Note: the PDK is modified. The flow below ran on IHP SG13G2 with a modified .lib file, in which the cells' delays, pin capacitances and power were randomly rescaled. The results are therefore not those of the original IHP SG13G2. The other PDK files (.lef, .gds, wire RC) are unchanged.

<file path="config.mk">
export PLATFORM = ihp-sg13g2
export DESIGN_NAME = delay_sweep
export DESIGN_NICKNAME = d
export VERILOG_FILES = /design/src/rtl/delay_sweep_pkg.sv /design/src/rtl/tapped_delay_line.sv /design/src/rtl/delay_sweep.sv
export SDC_FILE = /design/constraint.sdc
export NUM_CORES = 1
export LEC_CHECK = 0
export BUFFER_PORTS_ARGS = -buffer_cell sg13g2_buf_4
export CORE_MARGIN = 25
export CORE_UTILIZATION = 30
export DETAILED_ROUTE_END_ITERATION = 16
export LIB_FILES = /design/modified/sg13g2_stdcell_typ_1p20V_25C.lib
export SLEW_MARGIN = 20
export SYNTH_ARGS = -nofsm -noshare
export SYNTH_HDL_FRONTEND = slang
export SYNTH_SLANG_ARGS = --single-unit
</file>
<file path="constraint.sdc">
create_clock -name clk -period 4.5 [get_ports clk]
set_input_delay 0 -clock clk [delete_from_list [all_inputs] [get_ports clk]]
set_output_delay 0 -clock clk [all_outputs]
set_load 0.02 [all_outputs]
</file>
<file path="src/rtl/delay_sweep_pkg.sv">
// Shared types and width helpers for the delay-chain characterisation block.
package delay_sweep_pkg;

    typedef enum logic [2:0] {
        S_IDLE   = 3'd0,
        S_LAUNCH = 3'd1,
        S_CAPT   = 3'd2,
        S_CHECK  = 3'd3,
        S_DONE   = 3'd4
    } state_e;

    function automatic int tap_idx_w(input int taps);
        return (taps > 1) ? $clog2(taps) : 1;
    endfunction

    function automatic int err_w(input int taps, input int trials);
        return $clog2(taps * trials + 1);
    endfunction

endpackage

</file>
<file path="src/rtl/tapped_delay_line.sv">
// Inverter chain with a tap after every PAIRS_PER_TAP inverter pairs.
module tapped_delay_line #(
    parameter int TAPS          = 8,
    parameter int PAIRS_PER_TAP = 2
) (
    input  logic            din,
    output logic [TAPS-1:0] taps
);

    localparam int N_INV = 2 * PAIRS_PER_TAP * TAPS;

    // Each stage owns its nets so the chain is a plain feed-forward structure.
    for (genvar i = 0; i < N_INV; i++) begin : g_inv
        wire n_in;
        wire n_out;
        if (i == 0) begin : g_first
            assign n_in = din;
        end else begin : g_next
            assign n_in = g_inv[i-1].n_out;
        end
        (* keep = "true", dont_touch = "true" *)
        not u_inv (n_out, n_in);
    end

    for (genvar k = 0; k < TAPS; k++) begin : g_tap
        assign taps[k] = g_inv[2*PAIRS_PER_TAP*(k+1)-1].n_out;
    end

endmodule

</file>
<file path="src/rtl/delay_sweep.sv">
// Launch/capture sequencer that characterises a tapped delay chain, one tap or all taps.
module delay_sweep
    import delay_sweep_pkg::*;
#(
    parameter int TAPS          = 8,
    parameter int PAIRS_PER_TAP = 2,
    parameter int TRIALS        = 4
) (
    input  logic                              clk,
    input  logic                              rst,
    input  logic                              start,
    input  logic                              sweep,
    input  logic [tap_idx_w(TAPS)-1:0]        tap_sel,
    input  logic                              test,
    input  logic                              inject,
    output logic                              busy,
    output logic                              done,
    output logic                              fail_found,
    output logic [tap_idx_w(TAPS)-1:0]        first_fail_tap,
    output logic [err_w(TAPS, TRIALS)-1:0]    err_cnt,
    output logic                              dout
);

    localparam int TW = tap_idx_w(TAPS);
    localparam int EW = err_w(TAPS, TRIALS);
    localparam int CW = $clog2(TRIALS + 1);
    localparam logic [TW-1:0] LAST_TAP = TW'(TAPS - 1);
    localparam logic [CW-1:0] TRIALS_C = CW'(TRIALS);

    state_e          state_q, state_d;
    logic            launch_q, launch_d;
    logic            expect_q, expect_d;
    logic            cap_q, cap_d;
    logic [TW-1:0]   cur_q, cur_d;
    logic [CW-1:0]   trial_q, trial_d;
    logic            tapfail_q, tapfail_d;
    logic [EW-1:0]   err_q, err_d;
    logic            ffound_q, ffound_d;
    logic [TW-1:0]   ftap_q, ftap_d;
    logic            sweep_q, sweep_d;
    logic            test_q, test_d;
    logic            busy_q, busy_d;
    logic            done_q, done_d;

    logic [TAPS-1:0] taps_s;
    logic            tap_s;
    logic            mismatch_s;
    logic [CW-1:0]   trial_inc_s;

    function automatic logic [TW-1:0] clamp_tap(input logic [TW-1:0] sel);
        if (int'(sel) > TAPS - 1) begin
            return LAST_TAP;
        end else begin
            return sel;
        end
    endfunction

    tapped_delay_line #(
        .TAPS          (TAPS),
        .PAIRS_PER_TAP (PAIRS_PER_TAP)
    ) u_line (
        .din  (launch_q),
        .taps (taps_s)
    );

    // The chain is a deliberate single-cycle path: launch_q -> taps -> mux -> cap_q.
    assign tap_s       = taps_s[cur_q];
    assign mismatch_s  = cap_q ^ expect_q;
    assign trial_inc_s = trial_q + CW'(1);

    // Next-state and datapath decode for the launch/capture/check sequence.
    always_comb begin
        state_d   = state_q;
        launch_d  = launch_q;
        expect_d  = expect_q;
        cap_d     = cap_q;
        cur_d     = cur_q;
        trial_d   = trial_q;
        tapfail_d = tapfail_q;
        err_d     = err_q;
        ffound_d  = ffound_q;
        ftap_d    = ftap_q;
        sweep_d   = sweep_q;
        test_d    = test_q;
        case (state_q)
            S_IDLE, S_DONE: begin
                if (start) begin
                    sweep_d   = sweep;
                    test_d    = test;
                    cur_d     = sweep ? {TW{1'b0}} : clamp_tap(tap_sel);
                    err_d     = {EW{1'b0}};
                    ffound_d  = 1'b0;
                    ftap_d    = {TW{1'b0}};
                    trial_d   = {CW{1'b0}};
                    tapfail_d = 1'b0;
                    state_d   = S_LAUNCH;
                end else begin
                    state_d = state_q;
                end
            end
            S_LAUNCH: begin
                launch_d = ~launch_q;
                expect_d = ~launch_q;
                state_d  = S_CAPT;
            end
            S_CAPT: begin
                cap_d   = (test_q ? tap_s : launch_q) ^ inject;
                state_d = S_CHECK;
            end
            S_CHECK: begin
                if (mismatch_s) begin
                    tapfail_d = 1'b1;
                    if (err_q != {EW{1'b1}}) begin
                        err_d = err_q + EW'(1);
                    end else begin
                        err_d = err_q;
                    end
                end else begin
                    tapfail_d = tapfail_q;
                end
                if (trial_inc_s == TRIALS_C) begin
                    if ((tapfail_q || mismatch_s) && !ffound_q) begin
                        ffound_d = 1'b1;
                        ftap_d   = cur_q;
                    end else begin
                        ffound_d = ffound_q;
                    end
                    trial_d   = {CW{1'b0}};
                    tapfail_d = 1'b0;
                    if (sweep_q && (cur_q != LAST_TAP)) begin
                        cur_d   = cur_q + TW'(1);
                        state_d = S_LAUNCH;
                    end else begin
                        state_d = S_DONE;
                    end
                end else begin
                    trial_d = trial_inc_s;
                    state_d = S_LAUNCH;
                end
            end
            default: begin
                state_d = S_IDLE;
            end
        endcase
        busy_d = (state_d == S_LAUNCH) || (state_d == S_CAPT) || (state_d == S_CHECK);
        done_d = (state_d == S_DONE) && (state_q != S_DONE);
    end

    // State, counters, launch/capture flops and registered status outputs.
    always_ff @(posedge clk) begin
        if (rst) begin
            state_q   <= S_IDLE;
            launch_q  <= 1'b0;
            expect_q  <= 1'b0;
            cap_q     <= 1'b0;
            cur_q     <= {TW{1'b0}};
            trial_q   <= {CW{1'b0}};
            tapfail_q <= 1'b0;
            err_q     <= {EW{1'b0}};
            ffound_q  <= 1'b0;
            ftap_q    <= {TW{1'b0}};
            sweep_q   <= 1'b0;
            test_q    <= 1'b0;
            busy_q    <= 1'b0;
            done_q    <= 1'b0;
        end else begin
            state_q   <= state_d;
            launch_q  <= launch_d;
            expect_q  <= expect_d;
            cap_q     <= cap_d;
            cur_q     <= cur_d;
            trial_q   <= trial_d;
            tapfail_q <= tapfail_d;
            err_q     <= err_d;
            ffound_q  <= ffound_d;
            ftap_q    <= ftap_d;
            sweep_q   <= sweep_d;
            test_q    <= test_d;
            busy_q    <= busy_d;
            done_q    <= done_d;
        end
    end

    assign busy           = busy_q;
    assign done           = done_q;
    assign fail_found     = ffound_q;
    assign first_fail_tap = ftap_q;
    assign err_cnt        = err_q;
    assign dout           = cap_q;

endmodule

</file>
<file path="ihp-sg13g2_excerpts/config.mk">
# From ihp-sg13g2/config.mk (excerpt)
# The design's config.mk overrides what is set with ?=.
export DONT_USE_CELLS += \
sg13g2_lgcp_1 \
sg13g2_sighold \
sg13g2_slgcp_1 \
sg13g2_dfrbp_2
export IO_PLACER_V ?= Metal2
export IO_PLACER_H ?= Metal3
export CORE_MARGIN ?= 17.5
export PLACE_DENSITY ?= 0.65
export MIN_ROUTING_LAYER    ?= Metal2
export MAX_ROUTING_LAYER    ?= Metal5
</file>
<file path="ihp-sg13g2_excerpts/tech.lef">
# From ihp-sg13g2/lef/sg13g2_tech.lef (excerpt)
LAYER Metal1
  TYPE ROUTING ;
  DIRECTION HORIZONTAL ;
  PITCH 0.42 ;
  WIDTH 0.16 ;
END Metal1
LAYER Metal2
  TYPE ROUTING ;
  DIRECTION VERTICAL ;
  PITCH 0.48 ;
  WIDTH 0.20 ;
END Metal2
LAYER Metal3
  TYPE ROUTING ;
  DIRECTION HORIZONTAL ;
  PITCH 0.42 ;
  WIDTH 0.20 ;
END Metal3
LAYER Metal4
  TYPE ROUTING ;
  DIRECTION VERTICAL ;
  PITCH 0.48 ;
  WIDTH 0.20 ;
END Metal4
LAYER Metal5
  TYPE ROUTING ;
  DIRECTION HORIZONTAL ;
  PITCH 0.42 ;
  WIDTH 0.20 ;
END Metal5
# From ihp-sg13g2/lef/sg13g2_stdcell.lef (excerpt)
SITE CoreSite
  CLASS CORE ;
  SIZE 0.48 BY 3.78 ;
END CoreSite
</file>
<file path="ihp-sg13g2_excerpts/setRC.tcl">
# From ihp-sg13g2/setRC.tcl (excerpt)
# kohm/um and pF/um, for estimates until the routed wires are extracted.
set_layer_rc -layer Metal2 -resistance 2.53519E-03 -capacitance 1.69121E-04
set_layer_rc -layer Metal3 -resistance 1.54329E-03 -capacitance 1.82832E-04
set_layer_rc -layer Metal4 -resistance 6.31424E-04 -capacitance 1.66454E-04
set_layer_rc -layer Metal5 -resistance 6.84051E-04 -capacitance 8.57431E-05
set_wire_rc -signal -resistance 2.07259E-03 -capacitance 1.73072E-04
set_wire_rc -clock -resistance 2.48603E-03 -capacitance 1.44812E-04
</file>
<file path="ihp-sg13g2_excerpts/modified/cells.lib">
/* Modified .lib (not the original IHP SG13G2 values) */
/* An excerpt, not the whole library; the values are the modified ones that the flow read. Cells:
   for some kinds of gate, the type with the most total area after synthesis of run 1. Some cells of
   the worst setup path after layout of run 1 are included. Some of that path's arcs have their
   delay table, with only the index points near the path's slews and loads. Where several tables fit
   an arc's edges, the slowest sets its delay; tables that set no delay on this path are left out.
   Further tables are examples, with their first few index points only. Other cells, attributes and
   tables are omitted. */
/* /design/modified/sg13g2_stdcell_typ_1p20V_25C.lib (modified) */
library (sg13g2_stdcell_typ_1p20V_25C) {
  delay_model : table_lookup;
  capacitive_load_unit (1,pf);
  leakage_power_unit : "1pW";
  time_unit : "1ns";
  voltage_unit : "1V";
  nom_voltage : 1.2;
  power_lut_template (POWER_7x7ds1) {
    variable_1 : input_transition_time;
    variable_2 : total_output_net_capacitance;
  }
  lu_table_template (TIMING_DELAY_7x7ds1) {
    variable_1 : input_net_transition;
    variable_2 : total_output_net_capacitance;
  }
  power_lut_template (passive_POWER_7x1ds1) {
    variable_1 : input_transition_time;
  }
  cell (sg13g2_a21oi_1) {
    area : 9.072;
    cell_leakage_power : 53.8042;
    pin (Y) {
      direction : "output";
      function : "!((A1*A2)+B1)";
      timing () {
        related_pin : "A1";
        timing_sense : negative_unate;
        timing_type : combinational;
        cell_rise (TIMING_DELAY_7x7ds1) {
          index_1 ("0.0186, 0.0966, 0.174");
          index_2 ("0.001, 0.0234, 0.039");
          values ( \
            "0.0619215, 0.235888, 0.354732", \
            "0.0958951, 0.278734, 0.398137", \
            "0.114492, 0.314757, 0.435679" \
          );
        }
      }
      internal_power () {
        related_pin : "B1";
        rise_power (POWER_7x7ds1) {
          index_1 ("0.0186, 0.0966");
          index_2 ("0.001, 0.0234, 0.039");
          values ( \
            "0.00205045, 0.00245955, 0.00242181", \
            "0.0019961, 0.00223201, 0.00227592" \
          );
        }
      }
    }
    pin (A1) {
      direction : "input";
      capacitance : 0.0020796;
    }
    pin (A2) {
      direction : "input";
      capacitance : 0.00210415;
    }
    pin (B1) {
      direction : "input";
      capacitance : 0.00198602;
    }
  }
  cell (sg13g2_and2_1) {
    area : 9.072;
    cell_leakage_power : 81.1899;
    pin (X) {
      direction : "output";
      function : "(A*B)";
      timing () {
        related_pin : "A";
        timing_sense : positive_unate;
        timing_type : combinational;
        cell_rise (TIMING_DELAY_7x7ds1) {
          index_1 ("0.0186, 0.0966");
          index_2 ("0.001, 0.0234, 0.039");
          values ( \
            "0.125965, 0.256656, 0.339691", \
            "0.187126, 0.319665, 0.402557" \
          );
        }
      }
      internal_power () {
        related_pin : "B";
        rise_power (POWER_7x7ds1) {
          index_1 ("0.0186, 0.0966, 0.174");
          index_2 ("0.001, 0.0234");
          values ( \
            "0.00588025, 0.00618311", \
            "0.00569473, 0.00596584", \
            "0.00566093, 0.00588693" \
          );
        }
      }
    }
    pin (A) {
      direction : "input";
      capacitance : 0.00246628;
    }
    pin (B) {
      direction : "input";
      capacitance : 0.00246004;
    }
  }
  cell (sg13g2_buf_1) {
    area : 7.2576;
    cell_leakage_power : 86.0473;
    pin (X) {
      direction : "output";
      function : "A";
      timing () {
        related_pin : "A";
        timing_sense : positive_unate;
        timing_type : combinational;
        cell_rise (TIMING_DELAY_7x7ds1) {
          index_1 ("0.174, 0.3294");
          index_2 ("0.001, 0.0234, 0.039");
          values ( \
            "0.180591, 0.297155, 0.372957", \
            "0.23126, 0.352705, 0.428364" \
          );
        }
      }
    }
    pin (A) {
      direction : "input";
      capacitance : 0.00237656;
    }
  }
  cell (sg13g2_dfrbpq_1) {
    area : 48.9888;
    cell_leakage_power : 336.941;
    pin (Q) {
      direction : "output";
      function : "IQ";
      timing () {
        related_pin : "CLK";
        timing_sense : non_unate;
        timing_type : rising_edge;
        cell_rise (TIMING_DELAY_7x7ds1) {
          index_1 ("0.0186, 0.0966");
          index_2 ("0.001, 0.0234, 0.039");
          values ( \
            "0.200079, 0.283592, 0.339036", \
            "0.24817, 0.332419, 0.388012" \
          );
        }
      }
    }
    pin (CLK) {
      direction : "input";
      capacitance : 0.00224344;
      internal_power () {
        rise_power (passive_POWER_7x1ds1) {
          index_1 ("0.0186, 0.0966, 0.174");
          values ( \
            "0.00994212, 0.00959445, 0.00961821" \
          );
        }
      }
    }
    pin (D) {
      direction : "input";
      capacitance : 0.00114989;
    }
    pin (RESET_B) {
      direction : "input";
      capacitance : 0.00412019;
    }
    ff (IQ,IQN) {
      clear : "RESET_B'";
      clocked_on : "CLK";
      next_state : "D";
    }
  }
  cell (sg13g2_inv_1) {
    area : 5.4432;
    cell_leakage_power : 30.2415;
    pin (Y) {
      direction : "output";
      function : "!(A)";
      timing () {
        related_pin : "A";
        timing_sense : negative_unate;
        timing_type : combinational;
        cell_rise (TIMING_DELAY_7x7ds1) {
          index_1 ("0.0186, 0.0966, 0.174");
          index_2 ("0.001, 0.0234");
          values ( \
            "0.0250889, 0.103574", \
            "0.0485967, 0.155402", \
            "0.0603403, 0.196457" \
          );
        }
      }
    }
    pin (A) {
      direction : "input";
      capacitance : 0.00223661;
    }
  }
  cell (sg13g2_mux2_1) {
    area : 18.144;
    cell_leakage_power : 152.73;
    pin (X) {
      direction : "output";
      function : "(!S*A0)+(S*A1)";
      timing () {
        related_pin : "A0";
        timing_sense : positive_unate;
        timing_type : combinational;
        cell_rise (TIMING_DELAY_7x7ds1) {
          index_1 ("0.0186, 0.0966, 0.174");
          index_2 ("0.001, 0.0234");
          values ( \
            "0.103424, 0.195873", \
            "0.149915, 0.242799", \
            "0.181552, 0.275605" \
          );
        }
      }
    }
    pin (A0) {
      direction : "input";
      capacitance : 0.00244688;
    }
    pin (A1) {
      direction : "input";
      capacitance : 0.00253846;
    }
    pin (S) {
      direction : "input";
      capacitance : 0.00444427;
    }
  }
  cell (sg13g2_nand3b_1) {
    area : 12.7008;
    cell_leakage_power : 65.9168;
    pin (Y) {
      direction : "output";
      function : "!(!A_N*B*C)";
      timing () {
        related_pin : "B";
        timing_sense : negative_unate;
        timing_type : combinational;
        cell_fall (TIMING_DELAY_7x7ds1) {
          index_1 ("0.0966, 0.174, 0.3294");
          index_2 ("0.0234, 0.039");
          values ( \
            "0.307277, 0.434829", \
            "0.349574, 0.479478", \
            "0.422579, 0.562329" \
          );
        }
      }
    }
    pin (A_N) {
      direction : "input";
      capacitance : 0.00164469;
    }
    pin (B) {
      direction : "input";
      capacitance : 0.00220009;
    }
    pin (C) {
      direction : "input";
      capacitance : 0.00221248;
    }
  }
  cell (sg13g2_nor2_1) {
    area : 7.2576;
    pin (Y) {
      direction : "output";
      function : "!(A+B)";
      timing () {
        related_pin : "B";
        timing_sense : negative_unate;
        timing_type : combinational;
        cell_rise (TIMING_DELAY_7x7ds1) {
          index_1 ("0.0186, 0.0966, 0.174");
          index_2 ("0.001, 0.0234, 0.039");
          values ( \
            "0.059191, 0.280366, 0.430822", \
            "0.0973916, 0.339324, 0.489946", \
            "0.118026, 0.39487, 0.547641" \
          );
        }
      }
    }
    pin (A) {
      direction : "input";
      capacitance : 0.00276702;
    }
    pin (B) {
      direction : "input";
      capacitance : 0.00265634;
    }
  }
  cell (sg13g2_nor3_1) {
    area : 9.072;
    cell_leakage_power : 82.7232;
    pin (Y) {
      direction : "output";
      function : "!(A+B+C)";
    }
    pin (A) {
      direction : "input";
      capacitance : 0.00273999;
    }
    pin (B) {
      direction : "input";
      capacitance : 0.00275026;
    }
    pin (C) {
      direction : "input";
      capacitance : 0.00263787;
    }
  }
  cell (sg13g2_o21ai_1) {
    area : 9.072;
    cell_leakage_power : 98.7792;
    pin (Y) {
      direction : "output";
      function : "!((A1+A2)*B1)";
      timing () {
        related_pin : "B1";
        timing_sense : negative_unate;
        timing_type : combinational;
        when : "(!A1 * A2)";
        cell_rise (TIMING_DELAY_7x7ds1) {
          index_1 ("0.0966, 0.174");
          index_2 ("0.001, 0.0234, 0.039");
          values ( \
            "0.0759878, 0.223829, 0.305035", \
            "0.0950187, 0.278844, 0.366702" \
          );
        }
      }
    }
    pin (A1) {
      direction : "input";
      capacitance : 0.00350641;
    }
    pin (A2) {
      direction : "input";
      capacitance : 0.00347422;
    }
    pin (B1) {
      direction : "input";
      capacitance : 0.00333802;
    }
  }
  cell (sg13g2_or4_1) {
    area : 14.5152;
    cell_leakage_power : 78.1887;
    pin (X) {
      direction : "output";
      function : "(A+B+C+D)";
      timing () {
        related_pin : "A";
        timing_sense : positive_unate;
        timing_type : combinational;
        cell_rise (TIMING_DELAY_7x7ds1) {
          index_1 ("0.0186, 0.0966");
          index_2 ("0.001, 0.0234");
          values ( \
            "0.125643, 0.255175", \
            "0.205772, 0.335019" \
          );
        }
      }
    }
    pin (A) {
      direction : "input";
      capacitance : 0.00217379;
    }
    pin (B) {
      direction : "input";
      capacitance : 0.00209761;
    }
    pin (C) {
      direction : "input";
      capacitance : 0.00207009;
    }
    pin (D) {
      direction : "input";
      capacitance : 0.00200112;
    }
  }
  cell (sg13g2_tiehi) {
    area : 7.2576;
    cell_leakage_power : 22.6458;
    pin (L_HI) {
      direction : "output";
      function : "1";
    }
  }
  cell (sg13g2_xnor2_1) {
    area : 14.5152;
    cell_leakage_power : 165.552;
    pin (Y) {
      direction : "output";
      function : "!(A^B)";
      timing () {
        related_pin : "A";
        timing_sense : non_unate;
        timing_type : combinational;
        cell_rise (TIMING_DELAY_7x7ds1) {
          index_1 ("0.0186, 0.0966, 0.174");
          index_2 ("0.001, 0.0234, 0.039");
          values ( \
            "0.0799623, 0.27403, 0.40623", \
            "0.120449, 0.321317, 0.454052", \
            "0.145599, 0.362159, 0.496041" \
          );
        }
      }
    }
    pin (A) {
      direction : "input";
      capacitance : 0.00416012;
    }
    pin (B) {
      direction : "input";
      capacitance : 0.00376535;
    }
  }
}
</file>
(results with the modified .lib)
# The excerpt's cells in the synthesized netlist of run 1
# synth_cell_usage
cell	count	total_area_um2
dfrbpq_1	25	1224.7
a21oi_1	16	145.2
and2_1	13	117.9
nor3_1	10	90.7
o21ai_1	8	72.6
nand3b_1	5	63.5
nor2_1	8	58.1
mux2_1	3	54.4
xnor2_1	3	43.5
buf_1	4	29.0
inv_1	5	27.2
or4_1	1	14.5
tiehi	1	7.3
other types (15)	42	444.3
total	144	2393.0

# Slew, load and delay along the final worst setup path of run 1
# Extracted parasitics: loads include the wires, and delays are computed at the effective capacitance, not at the whole load.
# layout_launch
path_type	reg2reg
launch_clock_arrival_ns	0.3688
# layout_path_arcs
cell	arc	edge_in_out	wire_delay_in_ns	in_slew_ns	load_pF	arc_delay_ns
dfrbpq_1	CLK->Q	rise->rise	0.0000	0.0793	0.0257	0.3296
nand3b_1	B->Y	rise->fall	0.0003	0.1410	0.0293	0.3800
buf_1	A->X	fall->fall	0.0002	0.3574	0.0293	0.3679
nor2_1	B->Y	fall->rise	0.0002	0.1736	0.0168	0.3136
buf_1	A->X	rise->rise	0.0001	0.2898	0.0259	0.3507
nand4_1	C->Y	rise->fall	0.0002	0.1969	0.0043	0.2106
o21ai_1	B1->Y	fall->rise	0.0000	0.1361	0.0015	0.0894
# layout_capture
t_arrival_ns	2.4117
required_ns	4.6985
path_slack_ns	2.2868

(results with the modified .lib)
==> results of run 1 <==
[worst register-to-register path: cells and delay by family, from the launching register on]
family / cells / stage delay, ns
AOI/OAI and AO/OA: 1 / 0.09
buffers and inverters: 2 / 0.72
DFF: 1 / 0.33
and+or+nand+nor: 3 / 0.90
[how the worst min path moves through the flow]
stage	from	cells after the start	slack, ns	end
4_1_cts	start	3	0.02	state_q[2]
3_3_place_gp	rst	2	0.24	cur_q[0]
2_1_floorplan	rst	1	0.09	cur_q[2]
3_5_place_dp	rst	2	0.24	cur_q[0]
6_report	start	3	0.04	state_q[2]
5_1_grt	start	3	0.03	state_q[2]
[cells by family after synthesis]
family / Yosys count / synth area share [%]
other: 1 / 0.3033
buffers and inverters: 11 / 3.564
multiplexers: 3 / 2.275
AO/OA/AOI/OAI: 32 / 12.88
XOR/XNOR: 4 / 2.426
AND/OR/NAND/NOR: 68 / 27.37
flip-flops: 25 / 51.18
[cell usage after synthesis (all sizes together)]
| cell | number |
|---|---|
| nand4 | 3 |
| nor2b | 5 |
| and3 | 2 |
| nand2 | 7 |
| nor2 | 9 |
| nor4 | 4 |
| or3 | 1 |
| xnor2 | 3 |
| a21oi | 16 |
| a22oi | 6 |
| nor3 | 10 |
| nand3 | 4 |
| o21ai | 8 |
| and2 | 13 |
| and4 | 1 |
| a21o | 2 |
| xor2 | 1 |
| mux2 | 3 |
| nand3b | 5 |
| nand2b | 3 |
| buf | 6 |
| tiehi | 1 |
| inv | 5 |
| dfrbpq | 25 |
| or4 | 1 |
[timing repair]
| action | CTS | global route |
|---|---|---|
| resized for setup | 0 | 0 |
| endpoints found under the hold margin | 5 | 0 |
| hold buffers | 4 | 0 |
[state kept, by name (all words and copies together), names as in the netlist]
signal          cells
done                1
expect_q            1
tapfail_q           1
trial_q             3
busy                1
err_cnt             6
cur_q               3
first_fail_tap      3
sweep_q             1
state_q             3
dout                1
fail_found          1
[final cells by class]
type	instances	share of cell area, %
timing repair buffer	31	13.50
inverter	5	0.9042
sequential	25	40.69
tie	25	6.028
clock buffer	8	3.134
multi-input combinational	107	35.74
[power by group through the flow]
stage	registers (mW)	logic [mW]	clock network, mW
2_1_floorplan	0.299	0.0398	0
3_3_place_gp	0.299	0.0625	0
3_5_place_dp	0.299	0.0628	0
4_1_cts	0.292	0.0658	0.107
5_1_grt	0.293	0.0750	0.118
6_report	0.293	0.0661	0.102
[routing by layer]
| metal | routed length (um) | share of wire, % | GRT usage, % |
|---|---|---|---|
| Metal5 | 0 | 0 | 0 |
| Metal4 | 117 | 2.8 | 0.1404 |
| Metal3 | 1833 | 44 | 5.031 |
| Metal2 | 2197 | 53 | 7.561 |
==> summary.txt, run 1 <==
Routing
  • Via density: 5.627
  • DRC: 0
  • DR vias: approximately 1100
  • Drt wl/cell: between 20 and 25 um
  • DRT Wirelength: 4147 um
  • DRT iter0 DRCs: 97
  • ANT nets after route: 0
  • Drt first pass iters: 4

Die
  • Die boundary width: 139.3 um
  • Die area: between 15000 and 20000 um^2
  • Initial core utilization: 31.00%
  • N_taps: 0
  • IO Pins: 22
  • Std-Cell Rows: 23
  • Core box area: 7720 um^2
  • Die Ht: around 140 um

Power and ir drop
  • Total power: 0.4606 mW
  • Flop pwr share: 63.5%
  • Power per Cell Area: 153.0 nW/um^2
  • Switching power share of the total: 19.67%
  • Clk pwr share: 22.1%
  • Internal: roughly 0.37 mW
  • Switching power total: 0.09058 mW
  • Max VDD drop: ~0.6 mV
  • Lkg Pwr: 131.1 nW
  • Combinational share of power: 14.4%

Clock network
  • Clock latency on the worst-skew pair: 0.37 ns
  • Count of clock tree sinks: 25
  • CTS clk-pin slew, worst paths: 0.08 ns
  • CTS Buf Count: 5
  • H-Tree Depth: 2
  • Root Buffer: buf_4
  • Post CTS Setup Buffer Count: 0
  • CTS tree: done
  • Max clock buf depth: 2

Cells and area
  • Multi-input gate area: 1076 um^2
  • Nets: 209
  • N_diodes: 0
  • Post-Route Utilization: 38.99%
  • Most frequent cells in the layout: dfrbpq_1 (25), tiehi (25), buf_4 (25), a21oi_1 (16), and2_1 (13)
  • Share of cells above drive strength 1: 13.43%
  • Fillers: 490
  • Area grow syn2layout: 25.78%
  • Seq. cell area: between 1000 and 1500 um^2
  • Layout Cells excl Fill: roughly 200
  • Fin area: ~3000 um^2

Worst setup path
  • Worst path max stage delay: 0.38 ns
  • CP required: 4.70 ns
  • Reg-to-reg slack, setup: 2.29 ns
  • Critical path endpoint category: flop
  • Worst Path Buf+Inv: 2
  • Worst setup path startpoint: state_q[1]
  • Top cell by count, worst path: buf_1
  • Slowest-stage cell, CP: nand3b_1
  • Worst Reg2Reg Path Length in Cells: 6
  • R2r startpoint: state_q[1]
  • Critical setup path kind: reg -> reg
  • Worst Setup Start Kind: flop
  • R2r endpoint: err_cnt[2]
  • CP top delay family: simple AND/OR/NAND/NOR gates
  • Worst path depth: 6
  • CP Max Fanout: 8
  • Critical path cell sequence: nand3b_1, buf_1, nor2_1, buf_1, nand4_1, o21ai_1
  • Arrival time worst endpoint: about 2.4 ns
  • Crit path to: err_cnt[2]

STA
  • Pin slew with the least headroom to its limit: 0.3822 ns
  • Final Critical Period: approximately 2.2 ns
  • Max-fanout violation count: 0
  • Setup ws final: 2.287 ns
  • Fin crit share: 49.18%
  • Setup TNS Final: 0 ns
  • RSZ-0062 raised after global routing: false
  • Final hold vios: 0
  • Final setup viols: 0
  • Skew final: 0.004070 ns
  • Worst rel slew slack: 84.76%
  • FMAX: 0.4518 GHz
  • Slew Limit Fails: 0
  • Hold WS: 0.04102 ns

Synth
  • YS warnings: 97
  • Synth Instances: 144
  • Synthesized area: 2393 um^2
  • Flops & latches, synth: 25
  • Distinct cells, synth: 28
  • Mean Syn Cell Area: 16.62 um^2
  • Post-synthesis sequential area ratio: 51.18%
  • Top cells by area, synth: dfrbpq_1 (51%), a21oi_1 (6.1%), and2_1 (4.9%), nor3_1 (3.8%), o21ai_1 (3.0%)
  • Share of the synthesized area in the top cell type: 51.18%
  • Yosys top cell by area: dfrbpq_1

Global route
  • Initial antenna violation count: 0
  • First-pass GRT wire length: 6876 um
  • Overflow after GRT: 0
  • Vias in the first global route: 1179
  • Total GRT Usage: 3.109%
  • Largest net degree at the start of global routing: 9

Status
  • Status: finished clean

Placement
  • Port Buffers: 20
  • RD Place Congestion: 0.4775
  • Cell Area, Placed: 2850 um^2
  • DP Cell Count: 189
  • HPWL after DPL: 3184 um
  • Setup WS pre-CTS: approximately 2.3 ns

Job
  • # Max-Cap Violations: 0

Hold path
  • Worst hold path class: in -> reg
No activity file was read; power rests on OpenSTA's default activity.
==> inputs of run 2 (changes only) <==
clock period = 2.03 ns   (was 4.5 ns; I/O delays follow)
(results with the modified .lib)
==> summary.txt, run 2 (same netlist as run 1, synthesis figures left out) <==
Status
  • Status: finished clean

Worst setup path
  • Worst Path Buf+Inv: 1
  • Worst Reg2Reg Path Length in Cells: 5
  • CP required: 2.24 ns
  • Arrival time worst endpoint: about 2.0 ns
  • Critical path cell sequence: nand3b_1, buf_1, nor4_1, or3_1, nor3_1
  • R2r endpoint: cur_q[1]
  • Critical setup path kind: reg -> reg
  • CP top delay family: simple AND/OR/NAND/NOR gates
  • Critical path endpoint category: flop
  • CP Max Fanout: 7
  • Reg-to-reg slack, setup: 0.24 ns
  • Slowest-stage cell, CP: nand3b_1
  • Worst Setup Start Kind: flop
  • R2r startpoint: state_q[1]
  • Worst path max stage delay: 0.34 ns

STA
  • Skew final: 0.01026 ns
  • Worst rel slew slack: 84.77%
  • Fin crit share: slightly below 90%
  • Final Critical Period: 1.790 ns
  • Max-fanout violation count: 0
  • Pin slew with the least headroom to its limit: roughly 0.38 ns
  • RSZ-0062 raised after global routing: false
  • Setup TNS Final: 0 ns
  • Slew Limit Fails: 0
  • Final setup viols: 0
  • FMAX: 0.5587 GHz
  • Final hold vios: 0

Hold path
  • Hold Crit Depth: 3
  • Worst hold path class: in -> reg
  • WHS Endpoint: state_q[2]
  • Hold Startpoint: start

Cells and area
  • N_diodes: 0
  • Post-Route Utilization: roughly 39%
  • Max reg flops: 6
  • Area grow syn2layout: 26.23%
  • Fillers: a little under 500
  • Nets: 210
  • Most frequent cells in the layout: dfrbpq_1 (25), tiehi (25), buf_4 (25), a21oi_1 (16), and2_1 (13)
  • Share of cells above drive strength 1: roughly 14%

Job
  • # Max-Cap Violations: 0

Die
  • Die area: 19410 um^2
  • IO Pins: 22
  • Core box area: 7720 um^2
  • Die Ht: roughly 140 um
  • N_taps: 0
  • Std-Cell Rows: 23
  • Initial core utilization: 31.00%
  • Die boundary width: 139.3 um

Clock network
  • H-Tree Depth: 2
  • Root Buffer: buf_4
  • Max clock buf depth: 2
  • Clock latency on the worst-skew pair: 0.37 ns
  • CTS tree: done
  • CTS Buf Count: 5
  • Count of clock tree sinks: 25
  • Post CTS Setup Buffer Count: 0
  • CTS clk-pin slew, worst paths: 0.08 ns

Power and ir drop
  • Switching power share of the total: 19.49%
  • Switching power total: 0.1987 mW
  • Power per Cell Area: between 300 and 400 nW/um^2
  • Internal: just over 0.8 mW
  • Flop pwr share: between 60% and 70%
  • Max VDD drop: 2.628 mV
  • Combinational share of power: 14.4%
  • Total power: 1.019 mW
  • Lkg Pwr: 130.6 nW
  • Clk pwr share: between 20% and 30%

Placement
  • HPWL after DPL: about 3200 um
  • RD Place Congestion: 0.4779
  • Port Buffers: 20

Routing
  • DRT Wirelength: ~4200 um
  • DRC: 0
  • Via density: 5.441
  • Drt wl/cell: 20.54 um
  • ANT nets after route: 0
  • DRT iter0 DRCs: 124
  • DR vias: 1099
  • Drt first pass iters: 4

Global route
  • Largest net degree at the start of global routing: 9
  • First-pass GRT wire length: 6739 um
  • Total GRT Usage: 3.115%
  • Overflow after GRT: 0
  • Initial antenna violation count: 0
  • Vias in the first global route: 1129
==> run 2: cell types whose count changed in the layout (fill, tap and decap cells not counted) <==
cell    previous run  this run
buf_1             10        11
nor2_2             1         2
nor2_1             8         7
==> run 2: layer usage <==
metal	up-vias	routed length, um	GRT usage, %
Metal1	620	-	-
Metal2	470	2392	7.725
Metal3	9	1732	5.031
Metal4	0	25	0
Metal5	-	0	0
==> run 2: worst max-delay path by stage <==
stage          startpoint           endpoint  slack [ns]  cells past startpoint
5_1_grt        state_q[1]           cur_q[1]        0.08                      5
3_3_place_gp   state_q[1]         err_cnt[2]        0.31                      5
3_5_place_dp   state_q[1]         err_cnt[2]        0.27                      5
6_report       state_q[1]           cur_q[1]        0.24                      5
4_1_cts        state_q[1]         err_cnt[2]        0.22                      5
2_1_floorplan        dout  first_fail_tap[0]        0.41                      5
==> run 2: power groups by stage <==
stage               registers [mW]  logic (mW)  clock network [mW]
floorplan                    0.663      0.0881                   0
global placement             0.663       0.139                   0
detailed placement           0.663       0.140                   0
CTS                          0.649       0.146               0.234
global route                 0.650       0.167               0.254
finish                       0.649       0.146               0.224
==> run 2: metrics by stage <==
stage          area [um^2]  setup WS (ns)  hold WS (ns)  std cells
3_3_place_gp          2858         0.3124        0.2366        190
5_1_grt               3021        0.07515       0.03594        202
4_1_cts               3017         0.2237       0.02644        202
2_1_floorplan         2567         0.4078       0.08645        168
6_report              3021         0.2402       0.03788        202
3_5_place_dp          2858         0.2660        0.2344        190
==> run 2: repair_timing <==
| item | in CTS | in global routing |
|---|---|---|
| hold buffers | 4 | 0 |
| resized for setup | 0 | 1 |
| setup endpoints to repair | 0 | 3 |
| endpoints found under the hold margin | 4 | 0 |
==> run 2: worst reg2reg max path, stage by stage, from the launching register on <==
cell      delay [ns]
dfrbpq_1        0.33
nand3b_1        0.34
buf_1           0.32
nor4_1          0.30
or3_1           0.26
nor3_1          0.08
==> run 2: area by class of cell <==
class | instances | area (um^2) | share of cell area [%]
flip-flops and latches | 25 | 1225 | 40.54
multi-input cells | 107 | 1080 | 35.74
repair buffers | 32 | 413.7 | 13.69
tie cells | 25 | 181.4 | 6.006
clock buffers | 8 | 94.35 | 3.123
inverters | 5 | 27.22 | 0.9009
==> inputs of run 3 (changes only) <==
HOLD_SLACK_MARGIN = 0.08   (was not set)
(results with the modified .lib)
==> summary.txt, run 3 (same netlist as run 1, synthesis figures left out) <==
Die
  • Initial core utilization: 31.00%
  • Std-Cell Rows: 23
  • IO Pins: 22
  • N_taps: 0
  • Core box area: ~7700 um^2
  • Die Ht: 139.3 um
  • Die boundary width: 139.3 um
  • Die area: 19410 um^2

Worst setup path
  • Worst path max stage delay: between 0.3 and 0.4 ns
  • R2r endpoint: cur_q[1]
  • Arrival time worst endpoint: 1.98 ns
  • Reg-to-reg slack, setup: 0.25 ns
  • Critical path cell sequence: nand3b_1, buf_1, nor4_1, or3_1, nor3_1
  • Critical path endpoint category: flop
  • CP required: 2.24 ns
  • CP Max Fanout: 7
  • Worst Reg2Reg Path Length in Cells: 5
  • Slowest-stage cell, CP: nand3b_1
  • Worst Setup Start Kind: flop
  • R2r startpoint: state_q[1]
  • Critical setup path kind: reg -> reg

STA
  • Pin slew with the least headroom to its limit: 0.3776 ns
  • Setup TNS Final: 0 ns
  • Slew Limit Fails: 0
  • Final Critical Period: approximately 1.8 ns
  • FMAX: 0.5631 GHz
  • Setup ws final: 0.2541 ns
  • Max-fanout violation count: 0
  • Fin crit share: 87.48%
  • Hold WS: 0.4246 ns
  • Skew final: 0.01181 ns
  • RSZ-0062 raised after global routing: false
  • Final setup viols: 0
  • Worst rel slew slack: 84.94%
  • Final hold vios: 0

Placement
  • Setup WS pre-CTS: 0.2660 ns
  • Port Buffers: 20
  • RD Place Congestion: roughly 0.48
  • HPWL after DPL: 3190 um
  • DP Cell Count: 190

Power and ir drop
  • Total power: 1.024 mW
  • Power per Cell Area: 333.6 nW/um^2
  • Lkg Pwr: around 130 nW
  • Max VDD drop: 2.621 mV

Global route
  • Overflow after GRT: 0
  • Total GRT Usage: 3.115%
  • Initial antenna violation count: 0
  • First-pass GRT wire length: between 6000 and 7000 um
  • Vias in the first global route: 1138
  • Largest net degree at the start of global routing: 9

Clock network
  • CTS clk-pin slew, worst paths: ~0.090 ns
  • Root Buffer: buf_4
  • Max clock buf depth: 2
  • Post CTS Setup Buffer Count: 0
  • CTS Buf Count: 5
  • Count of clock tree sinks: 25
  • Clock latency on the worst-skew pair: 0.38 ns
  • CTS tree: done
  • H-Tree Depth: 2

Hold path
  • Hold Startpoint: sweep_q
  • WHS Endpoint: sweep_q
  • Worst hold path class: reg -> reg
  • Hold Crit Depth: 2

Status
  • Status: finished clean

Cells and area
  • N_diodes: 0
  • Nets: 213
  • Share of cells above drive strength 1: between 10% and 20%
  • Max reg flops: 6
  • Layout Cells excl Fill: 205
  • Most frequent cells in the layout: dfrbpq_1 (25), tiehi (25), buf_4 (25), a21oi_1 (16), and2_1 (13)
  • Area grow syn2layout: 28.28%

Routing
  • DR vias: 1120
  • DRT iter0 DRCs: 91
  • DRC: 0
  • Via density: 5.463
  • WL Metal3: between 1500 and 2000 um
  • DRT Wirelength: 4155 um
  • Drt first pass iters: 4
  • Metal4 WL post-DR: ~32 um
  • Wl on Metal2: roughly 2400 um
  • ANT nets after route: 0
  • Drt wl/cell: 20.27 um

Job
  • # Max-Cap Violations: 0
## run 3: cell types whose count changed in the layout (fill, tap and decap cells not counted)
cell / delta
dlygate4sd3_1: +3
## run 3: worst max path at each step
| stage | start | end | slack (ns) | depth (start not counted) |
|---|---|---|---|---|
| global route | state_q[1] | cur_q[1] | 0.08 | 5 |
| floorplan | dout | first_fail_tap[0] | 0.41 | 5 |
| detailed placement | state_q[1] | err_cnt[2] | 0.27 | 5 |
| CTS | state_q[1] | err_cnt[2] | 0.22 | 5 |
| finish | state_q[1] | cur_q[1] | 0.25 | 5 |
| global placement | state_q[1] | err_cnt[2] | 0.31 | 5 |
## run 3: critical path: cells and delay by family, from the launching register on
kind	cells	cell delay, ns
DFF	1	0.33
buffers and inverters	1	0.32
and+or+nand+nor	4	0.96
## run 3: stage by stage
step	util, %	instance area [um^2]
2_1_floorplan	-	2567
3_3_place_gp	37.02	2858
3_5_place_dp	37.02	2858
4_1_cts	39.51	3050
5_1_grt	39.77	3070
6_report	39.77	3070
## run 3: repair_timing
item / 4_1_cts / 5_1_grt
endpoints found under the setup margin: 0 / 3
resized for setup: 0 / 1
hold endpoints to repair: 6 / 1
hold buffers: 6 / 1
## run 3: per-layer routing
layer / GRT usage (%) / part of all wire (%) / vias to the layer above
Metal5: 0 / 0 / -
Metal4: 0 / 0.77 / 0
Metal3: 5.067 / 42 / 11
Metal2: 7.678 / 57 / 483
Metal1: - / - / 626
## run 3: cell type report
cell class / instances / area, um^2
flip-flops and latches: 25 / 1225
inverters: 5 / 27.22
repair buffers: 35 / 462.7
multi-input cells: 107 / 1080
fillers: 489 / 4650
tie cells: 25 / 181.4
clock buffers: 8 / 94.35
## run 3: power breakdown
group / total, mW / internal (mW) / switching, mW
clock network: 0.226 / 0.123 / 0.102
logic: 0.150 / 0.0708 / 0.0793
registers: 0.648 / 0.630 / 0.0186
total: 1.02 / 0.824 / 0.200
